==> config.mk <==
export PLATFORM = ihp-sg13g2
export DESIGN_NAME = addsub_acc_pipe
export DESIGN_NICKNAME = d
export VERILOG_FILES = /design/src/rtl/addsub_acc_pipe.sv
export SDC_FILE = /design/constraint.sdc
export NUM_CORES = 1
export LEC_CHECK = 0
export ABC_AREA = 1
export BUFFER_PORTS_ARGS = -buffer_cell sg13g2_buf_2
export CAP_MARGIN = 30
export CORE_MARGIN = 20
export CORE_UTILIZATION = 57
export DETAILED_ROUTE_END_ITERATION = 16
export GPL_ROUTABILITY_DRIVEN = 0
export HOLD_SLACK_MARGIN = 0.02
export PLACE_DENSITY_LB_ADDON = 0.25
export SLEW_MARGIN = 20
export SYNTH_ARGS = -nofsm -noshare
export SYNTH_HDL_FRONTEND = slang
export SYNTH_SLANG_ARGS = --single-unit
==> constraint.sdc <==
create_clock -name CLK -period 2.1 [get_ports CLK]
set_input_delay 0.42 -clock CLK [delete_from_list [all_inputs] [get_ports CLK]]
set_output_delay 0.42 -clock CLK [all_outputs]
set_load 0.01 [all_outputs]
==> src/rtl/addsub_acc_pipe.sv <==
// ---------------------------------------------------------------------------
// addsub_acc_pipe
//   Two-stage valid/ready pipeline performing ADD, SUB, ACC (running
//   accumulator) and LOAD (accumulator preset) on WIDTH-bit operands.
//   Stage S1 captures the request; stage S2 holds the registered result.
//
// Ports
//   CLK        clock, all state on rising edge
//   RESET      synchronous, active-high reset
//   in_valid   request present            in_ready   request accepted this cycle
//   op         00 ADD, 01 SUB, 10 ACC, 11 LOAD
//   z, x       operands                    CIN        carry-in (ADD only)
//   out_valid  result present              out_ready  downstream accepts result
//   a          result                      cout       carry-out (SUB: 1 = no borrow)
//   ovf        two's-complement signed overflow
// ---------------------------------------------------------------------------
module addsub_acc_pipe #(
    parameter int WIDTH = 32'sd8
) (
    input  logic             CLK,
    input  logic             RESET,
    input  logic             in_valid,
    output logic             in_ready,
    input  logic [1:0]       op,
    input  logic [WIDTH-1:0] z,
    input  logic [WIDTH-1:0] x,
    input  logic             CIN,
    output logic             out_valid,
    input  logic             out_ready,
    output logic [WIDTH-1:0] a,
    output logic             cout,
    output logic             ovf
);

    typedef enum logic [1:0] {
        OP_ADD  = 2'b00,
        OP_SUB  = 2'b01,
        OP_ACC  = 2'b10,
        OP_LOAD = 2'b11
    } op_e;

    // Result of one operation, packed as {ovf, cout, a}.  The adder is shared
    // by ADD, SUB and ACC; only the two addends and the carry-in differ.
    function automatic logic [WIDTH+1:0] calc(
        input logic [1:0]       f_op,
        input logic [WIDTH-1:0] f_z,
        input logic [WIDTH-1:0] f_x,
        input logic             f_cin,
        input logic [WIDTH-1:0] f_acc
    );
        logic [WIDTH-1:0] add1;
        logic [WIDTH-1:0] add2;
        logic             cin_eff;
        logic [WIDTH:0]   sum;
        logic             v;
        add1    = f_z;
        add2    = f_x;
        cin_eff = f_cin;
        case (op_e'(f_op))
            OP_ADD: begin
                add1    = f_z;
                add2    = f_x;
                cin_eff = f_cin;
            end
            OP_SUB: begin
                add1    = f_z;
                add2    = ~f_x;
                cin_eff = 1'b1;
            end
            OP_ACC: begin
                add1    = f_acc;
                add2    = f_x;
                cin_eff = 1'b0;
            end
            default: begin
                add1    = f_z;
                add2    = f_x;
                cin_eff = 1'b0;
            end
        endcase
        sum = {1'b0, add1} + {1'b0, add2} + {{WIDTH{1'b0}}, cin_eff};
        // Same-sign addends producing a different-sign result.
        v   = (add1[WIDTH-1] == add2[WIDTH-1]) && (sum[WIDTH-1] != add1[WIDTH-1]);
        if (op_e'(f_op) == OP_LOAD) begin
            calc = {1'b0, 1'b0, f_x};
        end else begin
            calc = {v, sum[WIDTH], sum[WIDTH-1:0]};
        end
    endfunction

    // Stage S1
    logic             s1_valid_r;
    logic [1:0]       s1_op_r;
    logic [WIDTH-1:0] s1_z_r;
    logic [WIDTH-1:0] s1_x_r;
    logic             s1_cin_r;
    // Stage S2 and accumulator
    logic             out_valid_r;
    logic [WIDTH-1:0] a_r;
    logic             cout_r;
    logic             ovf_r;
    logic [WIDTH-1:0] acc_r;
    // Control / datapath
    logic             advance_s;
    logic             in_ready_s;
    logic             accept_s;
    logic [WIDTH-1:0] res_a_s;
    logic             res_cout_s;
    logic             res_ovf_s;
    logic             acc_wr_s;

    // Handshake control and S1 -> S2 result computation.
    always_comb begin
        advance_s  = 1'b0;
        in_ready_s = 1'b0;
        accept_s   = 1'b0;
        acc_wr_s   = 1'b0;
        advance_s  = s1_valid_r && (!out_valid_r || out_ready);
        // Reset gating keeps in_ready low while RESET is high; in_valid never
        // feeds back into in_ready.
        if (RESET) begin
            in_ready_s = 1'b0;
        end else begin
            in_ready_s = !s1_valid_r || advance_s;
        end
        accept_s = in_valid && in_ready_s;
        acc_wr_s = advance_s && (s1_op_r[1] == 1'b1);
        {res_ovf_s, res_cout_s, res_a_s} = calc(s1_op_r, s1_z_r, s1_x_r, s1_cin_r, acc_r);
    end

    assign in_ready  = in_ready_s;
    assign out_valid = out_valid_r;
    assign a         = a_r;
    assign cout      = cout_r;
    assign ovf       = ovf_r;

    // Stage S1 capture register.
    always_ff @(posedge CLK) begin
        if (RESET) begin
            s1_valid_r <= 1'b0;
            s1_op_r    <= 2'b00;
            s1_z_r     <= '0;
            s1_x_r     <= '0;
            s1_cin_r   <= 1'b0;
        end else if (accept_s) begin
            s1_valid_r <= 1'b1;
            s1_op_r    <= op;
            s1_z_r     <= z;
            s1_x_r     <= x;
            s1_cin_r   <= CIN;
        end else if (advance_s) begin
            s1_valid_r <= 1'b0;
        end else begin
            s1_valid_r <= s1_valid_r;
        end
    end

    // Stage S2 result register; holds while the result is stalled.
    always_ff @(posedge CLK) begin
        if (RESET) begin
            out_valid_r <= 1'b0;
            a_r         <= '0;
            cout_r      <= 1'b0;
            ovf_r       <= 1'b0;
        end else if (advance_s) begin
            out_valid_r <= 1'b1;
            a_r         <= res_a_s;
            cout_r      <= res_cout_s;
            ovf_r       <= res_ovf_s;
        end else if (out_ready) begin
            out_valid_r <= 1'b0;
        end else begin
            out_valid_r <= out_valid_r;
        end
    end

    // Accumulator: written only as an ACC/LOAD moves into S2, so the next
    // ACC sitting in S1 sees the new value one cycle later without a stall.
    always_ff @(posedge CLK) begin
        if (RESET) begin
            acc_r <= '0;
        end else if (acc_wr_s) begin
            acc_r <= res_a_s;
        end else begin
            acc_r <= acc_r;
        end
    end

endmodule

==> impl_metrics.yaml, run 1 <==
layout:
  antenna_cells: 0
  multi_input_area_mm2: 0.001687
  area_growth_pct: 20.16
  seq_area_mm2: 0.001911
  nets: 358
  layout_common_cells: "39 x o21ai_1, 39 x dfrbpq_1, 39 x tiehi"
  layout-drive-gt1-share_pct: 18.86
  n_fill_cell: 296
floorplan:
  fp.dieH_um: 121.9
  die_x_um: 121.9
  rows: 20
  fp.coreArea_mm2: 0.006169
  tapCellCount: 0
  start_util_pct: 62.00
  io_pins: 35
  die-area_mm2: 0.01486
clock_network:
  cts.sink_count: 39
  post_cts.repair.setup_buffers: 0
  tritoncts: "built"
  insertion_delay_ns: 0.23
  clock-root-buffer: "buf_4"
  cts_inserted_buffers: 9
  htree_levels: 3
  cts_resized: 0
  holdBufCountCts: 0
  cts_max_path_buffers: 2
  cts.clk_slew.worst_paths_ns: 0.05
logic_synthesis:
  synthCells: 245
  netlist_area_mm2: 0.003825
  synth_area_per_cell_um2: 15.61
  ys_warn_count: 1
  ys_seq_area_share_pct: 49.95
  ys_ff_latch: 39
  ys_types: 21
worst_setup_path:
  critical_path_arrival_ns: 1.94
  cp-start-kind: "register"
  cp.required_ns: 2.21
  cpMostUsedCell: "nand2_2"
  path_cells: "inv_4 > nand2_2 > buf_1 > nand2_1 > o21ai_1 > xnor2_1 > nand2_1 > nand2_2 > nand2_2 > nand2_2 > nand2_2 > nand2_2 > nand2_2 > nand2_2 > nand2_2 > nand2_2 > nand2_2 > nand2_2 > nand2_2 > nand3_1 > nand2_2 > a21oi_2"
  crit_type: "register to register"
  max_stage_delay_ns: 0.25
  worstPathBufferInverterCount: 2
  worstSetupEndpointType: "register"
  cp_top_family: "simple AND/OR/NAND/NOR gates"
  critPathMaxFanout: 6
  critical-path-slowest-cell: "dfrbpq_1"
route:
  ant_nets: 0
  first_iter_violations: 92
  firstDrtPassIters: 5
  routed_wl_um: 6654
  drc_errors: 0
  via_per_inst: 5.228
  wire_per_inst_um: 19.92
  vias: 1746
global_route:
  antenna_found_initial: 0
  first_global_vias: 1832
  grt_max_degree: 9
  grt_pass1_wl_um: 11000
  track_usage_pct: 6.891
  grt-ovfl-total: 0
timing:
  hold_violations: 0
  rsz0062_at_grt: "no"
  finalSetupViolCount: 0
  hold_slack_ns: 0.3019
  slew_headroom_pct: 90.40
  fin_crit_sh_pct: 87.49
  post-route-min-period_ns: 1.837
  finalSetupTns_ns: 0
  max_freq_ghz: 0.5443
  slew_violations: 0
  max_slew.worst_pin.slew_ns: 0.2408
  drv_fanout: 0
  fin_skew_ns: 0.007903
pwr:
  powerDensity_mw_per_mm2: 347.3
  leakagePower_uw: 0.1213
  peakVddDrop_mv: 2.921
placed_design:
  post-dp-hpwl_um: 5405
  io_buffers: 34
worst_hold_path:
  min_path_type: "register to register"
flow_run:
  cap_violations: 0
outcome:
  outcome: "finished, final reports clean"
==> worst paths after layout <==
path / from / to / slack (ns) / cells past startpoint
setup reg to reg: s1_op_r[0] / acc_r[7] / 0.26 / 22
hold / removal: s1_z_r[5] / s1_z_r[5] / 0.30 / 2
hold reg to reg: s1_z_r[5] / s1_z_r[5] / 0.30 / 2
setup / recovery: s1_op_r[0] / acc_r[7] / 0.26 / 22
==> cells in the mapped netlist <==
cell type | count | area share (%)
dfrbpq_1 | 39 | 50
o21ai_1 | 39 | 9.3
a21oi_1 | 36 | 8.5
inv_1 | 23 | 3.3
nand2_1 | 17 | 3.2
nand3_1 | 16 | 3.8
nand2_2 | 15 | 4.3
xnor2_1 | 14 | 5.3
buf_1 | 10 | 1.9
nand2b_1 | 8 | 1.9
nor2_1 | 8 | 1.5
mux2_1 | 5 | 2.4
xor2_1 | 5 | 1.9
a21oi_2 | 2 | 0.76
inv_4 | 2 | 0.57
a22oi_1 | 1 | 0.28
and2_1 | 1 | 0.24
nor2_2 | 1 | 0.28
nor2b_1 | 1 | 0.24
or2_1 | 1 | 0.24
tiehi | 1 | 0.19
==> worst register-to-register path, stage delays in order, from the launching register on <==
cell,delay (ns)
dfrbpq_1,0.25
inv_4,0.05
nand2_2,0.06
buf_1,0.18
nand2_1,0.08
o21ai_1,0.08
xnor2_1,0.16
nand2_1,0.09
nand2_2,0.05
nand2_2,0.05
nand2_2,0.04
nand2_2,0.05
nand2_2,0.04
nand2_2,0.05
nand2_2,0.05
nand2_2,0.05
nand2_2,0.05
nand2_2,0.07
nand2_2,0.05
nand2_2,0.04
nand3_1,0.05
nand2_2,0.08
a21oi_2,0.06
==> metal layers <==
layer / wire, um / global-route usage [%] / part of all wire [%] / vias up
Metal5: 10 / 0 / 0.15 / -
Metal4: 153 / 0 / 2.3 / 2
Metal3: 2785 / 10.12 / 42 / 24
Metal2: 3705 / 18.48 / 56 / 736
Metal1: - / - / - / 984
==> power breakdown <==
part | internal, uW | total, uW | switching (uW)
combinational | 87.3 | 214 | 126
sequential | 1050 | 1060 | 12.8
clock | 158 | 322 | 164
==> cell type report <==
type / instances / share of cell area [%]
Clock buffer: 9 / 2.842
Clock inverter: 1 / 0.1184
Inverter: 25 / 3.198
Multi-Input combinational cell: 170 / 36.72
Sequential cell: 39 / 41.57
Tie cell: 39 / 6.159
Timing Repair Buffer: 51 / 9.396
==> cells by family after synthesis <==
group,count (synthesis),synth area share (%)
AO/OA/AOI/OAI,78,18.83
XOR/XNOR,19,7.211
buffers and inverters,35,5.740
flip-flops,39,49.95
multiplexers,5,2.372
other,1,0.1898
AND/OR/NAND/NOR,68,15.70
==> state kept, by name, indices dropped and copies added, names as in the netlist <==
signal / cells
a: 8
acc_r: 8
s1_x_r: 8
s1_z_r: 8
s1_op_r: 2
cout: 1
out_valid: 1
ovf: 1
s1_cin_r: 1
s1_valid_r: 1
==> metrics by stage <==
step / instance area [um^2] / utilization [%] / instances / total power, uW / setup slack (ns)
6_report: 4596 / 74.50 / 334 / 1596 / 0.2627
3_5_place_dp: 4460 / 72.29 / 324 / 1284 / 0.3057
2_1_floorplan: 4101 / - / 283 / 1223 / 0.5464
4_1_cts: 4596 / 74.50 / 334 / 1603 / 0.2854
5_1_grt: 4596 / 74.50 / 334 / 1662 / 0.04569
3_3_place_gp: 4460 / 72.29 / 324 / 1276 / 0.3937
Note: power is estimated with default switching activity, not from simulation.
==> inputs of run 2 (changes only) <==
- CORE_UTILIZATION: 57 -> 50
- MAX_ROUTING_LAYER: default -> Metal4
==> run 2 against run 1 <==
  * Combinational power about the same
  * Sequential power about the same
  * First-iteration DRC count up 1.1%
  * Clock power down 1%
  * Critical endpoint unchanged
  * Largest cell class unchanged
  * Largest power group unchanged
==> impl_metrics.yaml, run 2 (synthesis results as in run 1) <==
worst_setup_path:
  worstSetupEndpointType: "register"
  cpMostUsedCell: "nand2_2"
  path_cells: "inv_4 > nand2_2 > buf_1 > mux2_1 > xnor2_1 > nand2_2 > nand2_2 > nand2_2 > nand2_2 > nand2_2 > nand2_2 > nand2_2 > nand2_2 > nand2_2 > nand2_2 > nand2_2 > nand3_1 > nand2_2 > a21oi_2"
  cp-start-kind: "register"
  critPathMaxFanout: 6
  cp.required_ns: 2.21
  cp_top_family: "simple AND/OR/NAND/NOR gates"
  critical_path_arrival_ns: 1.87
  worstPathBufferInverterCount: 2
  critical-path-slowest-cell: "dfrbpq_1"
  max_stage_delay_ns: 0.25
  crit_type: "register to register"
timing:
  hold_slack_ns: 0.2987
  finalSetupTns_ns: 0
  post-route-min-period_ns: 1.763
  max_freq_ghz: 0.5671
  finalSetupViolCount: 0
  hold_violations: 0
  drv_fanout: 0
  fin_crit_sh_pct: 83.97
  rsz0062_at_grt: "no"
  max_slew.worst_pin.slew_ns: 0.2991
  slew_headroom_pct: 88.07
  slew_violations: 0
  fin_skew_ns: 0.005971
layout:
  final_core_util_pct: 63.51
  area_growth_pct: 19.97
  stdcell_area_mm2: 0.004589
  nets: 357
  layout_common_cells: "39 x o21ai_1, 39 x dfrbpq_1, 39 x tiehi"
  antenna_cells: 0
  layout-drive-gt1-share_pct: 18.92
  n_fill_cell: 400
floorplan:
  io_pins: 35
  start_util_pct: 52.94
  rows: 22
  fp.dieH_um: 127.5
  fp.coreArea_mm2: 0.007225
  die_x_um: 127.5
  tapCellCount: 0
  die-area_mm2: 0.01625
clock_network:
  cts.sink_count: 39
  cts_resized: 0
  clock-root-buffer: "buf_4"
  htree_levels: 3
  insertion_delay_ns: 0.23
  cts_max_path_buffers: 2
  tritoncts: "built"
  cts.clk_slew.worst_paths_ns: 0.04
  cts_inserted_buffers: 9
  holdBufCountCts: 0
  post_cts.repair.setup_buffers: 0
route:
  dr_wl_metal4_um: 90
  drc_errors: 0
  first_iter_violations: 93
  wire_per_inst_um: 19.42
  vias: 1724
  wl_metal2_um: 3618
  top_layer: "Metal4"
  routed_wl_um: 6467
  firstDrtPassIters: 4
  metal3_length_um: 2758
  ant_nets: 0
  via_per_inst: 5.177
global_route:
  grt_pass1_wl_um: 10470
  grt_max_degree: 9
  first_global_vias: 1806
  antenna_found_initial: 0
  grt-ovfl-total: 0
  track_usage_pct: 8.311
placed_design:
  place_area_mm2: 0.004453
  io_buffers: 34
  post-dp-hpwl_um: 5193
pwr:
  finalPower_uw: 1589
  peakVddDrop_mv: 2.484
  powerDensity_mw_per_mm2: 346.4
  leakagePower_uw: 0.1813
worst_hold_path:
  min_path_type: "register to register"
flow_run:
  cap_violations: 0
outcome:
  outcome: "finished, final reports clean"
==> run 2: cell count changes in the layout (fill, tap and decap cells not counted), sizes merged <==
cell | before | now
buf | 60 | 59
==> run 2: path summary, 6_finish.rpt <==
check	start	end	slack (ns)	cells past startpoint
worst max-delay path	s1_op_r[0]	acc_r[7]	0.34	19
worst min-delay path	s1_z_r[4]	s1_z_r[4]	0.30	2
worst max register to register	s1_op_r[0]	acc_r[7]	0.34	19
worst min register to register	s1_z_r[4]	s1_z_r[4]	0.30	2
==> run 2: tightest hold or removal path: stages (launching register included) <==
cell      delay, ns
dfrbpq_1       0.18
nand3_1        0.04
o21ai_1        0.04
==> run 2: metrics by stage <==
step | worst slack, ns | instances
after floorplan | 0.5464 | 283
after global placement | 0.3820 | 323
after detailed placement | 0.3384 | 323
after CTS | 0.3295 | 333
after global routing | 0.1464 | 333
final | 0.3367 | 333
==> run 2: final cells by class <==
cell class | count | area, um^2 | area share [%]
clock inverters | 1 | 5.443 | 0.1186
flip-flops and latches | 39 | 1911 | 41.64
tie cells | 39 | 283.0 | 6.168
multi-input cells | 170 | 1687 | 36.77
inverters | 25 | 147.0 | 3.203
clock buffers | 9 | 130.6 | 2.847
repair buffers | 50 | 424.6 | 9.253
==> run 2: report_power, final <==
group	internal (uW)	total (uW)	switching (uW)
Sequential	1050	1060	12.9
Combinational	87.0	211	123
Clock	158	318	160
==> run 2: per-layer routing <==
metal / track usage [%] / up-vias
Metal4: 0 / 0
Metal5: - / -
Metal3: 9.240 / 15
Metal1: - / 982
Metal2: 15.39 / 727
==> inputs of run 3 (changes only) <==
- clock period: 2.1 -> 1.76 ns (I/O delays scaled with it)
==> run 3 against run 2 <==
  * Critical endpoint unchanged
  * Register-to-register slack worse by 0.24 ns
  * Count of clock-buffer cells in the layout stayed put
  * Die area did not move
  * First-iteration DRC count fell by 8.6%
  * Global-route usage up 0.062 points
  * Design area is 2.1% higher
  * Clock skew shrank 0.00064 ns
  * Wire length increased by 5.3%
==> impl_metrics.yaml, run 3 (synthesis results as in run 1) <==
timing:
  drv_fanout: 0
  fin_ws_ns: 0.09606
  fin_crit_sh_pct: 94.54
  max_freq_ghz: 0.6010
  rsz0062_at_grt: "yes"
  slew_violations: 0
  slew_headroom_pct: 90.66
  finalSetupViolCount: 0
  post-route-min-period_ns: 1.664
  max_slew.worst_pin.slew_ns: 0.2342
  hold_violations: 0
  fin_skew_ns: 0.005331
flow_run:
  cap_violations: 0
pwr:
  leakagePower_uw: 0.1776
  peakVddDrop_mv: 4.485
  powerDensity_mw_per_mm2: 406.8
route:
  routed_wl_um: 6810
  first_iter_violations: 85
  ant_nets: 0
  drc_errors: 0
  wl_metal2_um: 3951
  via_per_inst: 5.110
  vias: 1758
  wire_per_inst_um: 19.80
  dr_wl_metal4_um: 120
  top_layer: "Metal4"
  firstDrtPassIters: 4
  metal3_length_um: 2739
clock_network:
  clock-root-buffer: "buf_4"
  cts_inserted_buffers: 9
  cts.sink_count: 39
  cts.clk_slew.worst_paths_ns: 0.04
  insertion_delay_ns: 0.23
  tritoncts: "built"
  cts_max_path_buffers: 2
  htree_levels: 3
global_route:
  first_global_vias: 1783
  grt_max_degree: 9
  track_usage_pct: 8.373
  antenna_found_initial: 0
  grt-ovfl-total: 0
  grt_pass1_wl_um: 10620
placed_design:
  io_buffers: 34
  post-dp-hpwl_um: 5530
  place_ws_ns: 0.05687
  dp.cells: 327
layout:
  layout-drive-gt1-share_pct: 20.06
  final_core_util_pct: 64.82
  layout.cells.non_filler: 344
  nets: 368
  n_fill_cell: 402
  area_growth_pct: 22.44
  layout_common_cells: "39 x o21ai_1, 39 x tiehi, 37 x dfrbpq_1"
  antenna_cells: 0
floorplan:
  start_util_pct: 52.94
  fp.coreArea_mm2: 0.007225
  io_pins: 35
  rows: 22
  fp.dieH_um: 127.5
  die_x_um: 127.5
  tapCellCount: 0
  die-area_mm2: 0.01625
worst_setup_path:
  critPathMaxFanout: 5
  critical_path_arrival_ns: 1.76
  path_cells: "inv_4 > nand2_2 > o21ai_1 > xnor2_1 > nand2_1 > nand2_2 > nand2_2 > nand2_2 > nand2_2 > nand2_2 > nand2_2 > nand2_2 > nand2_2 > nand2_2 > nand2_2 > nand2_2 > nand2_2 > nand3_1 > nand2_2 > a21oi_2"
  max_stage_delay_ns: 0.22
  cp-start-kind: "register"
  cp.required_ns: 1.86
  crit_type: "register to register"
  critical-path-slowest-cell: "dfrbpq_2"
  worstSetupEndpointType: "register"
  cpMostUsedCell: "nand2_2"
outcome:
  outcome: "finished, final reports clean"
worst_hold_path:
  min_path_type: "primary input to register"
## run 3: cell types whose count changed in the layout (fill, tap and decap cells not counted), sizes merged
cell	before	now
buf	59	70
## run 3: layout make-up
type	count	area, um^2	share of cell area (%)
inverters	25	147.0	3.138
tie cells	39	283.0	6.044
flip-flops and latches	39	1914	40.88
clock buffers	9	130.6	2.790
multi-input cells	170	1695	36.19
repair buffers	61	508.0	10.85
clock inverters	1	5.443	0.1162
## run 3: power by group
group / internal, uW / switching (uW)
Clock: 189 / 187
Combinational: 110 / 152
Sequential: 1250 / 15.4
Total: 1550 / 355
## run 3: metrics by stage
| stage | hold WS (ns) | area, um^2 | setup TNS, ns | power (uW) |
|---|---|---|---|---|
| after CTS | 0.2651 | 4621 | 0 | 1911 |
| after global routing | 0.2669 | 4683 | -0.05102 | 1981 |
| after global placement | 0.2842 | 4485 | 0 | 1525 |
| final | 0.2740 | 4683 | 0 | 1905 |
| after floorplan | 0.2697 | 4101 | 0 | 1459 |
| after detailed placement | 0.2902 | 4485 | 0 | 1533 |
## run 3: worst paths after layout
path                            slack [ns]   endpoint  startpoint  cells after the start
worst max-delay path                   0.1   acc_r[7]  s1_op_r[0]                     20
worst min-delay path                  0.27  out_valid       RESET                      2
worst max register to register         0.1   acc_r[7]  s1_op_r[0]                     20
worst min register to register        0.30  s1_z_r[3]   s1_z_r[3]                      2
## run 3: timing repair
item / CTS / global route
setup endpoints to repair: 0 / 6
resized for setup: 0 / 4
hold buffers: 0 / 0
setup buffers: 0 / 8
## run 3: worst max-delay path: cells and delay by family, from the launching register on
kind	cells	cell delay, ns
flops	1	0.22
simple gates	16	0.90
buf+inv	1	0.04
compound gates	2	0.22
xor+xnor	1	0.16
## run 3: per-layer routing
layer   global-route usage (%)  up-vias
Metal3                   8.774       22
Metal1                       -     1006
Metal2                   16.22      730
Metal4                       0        0
Metal5                       -        -
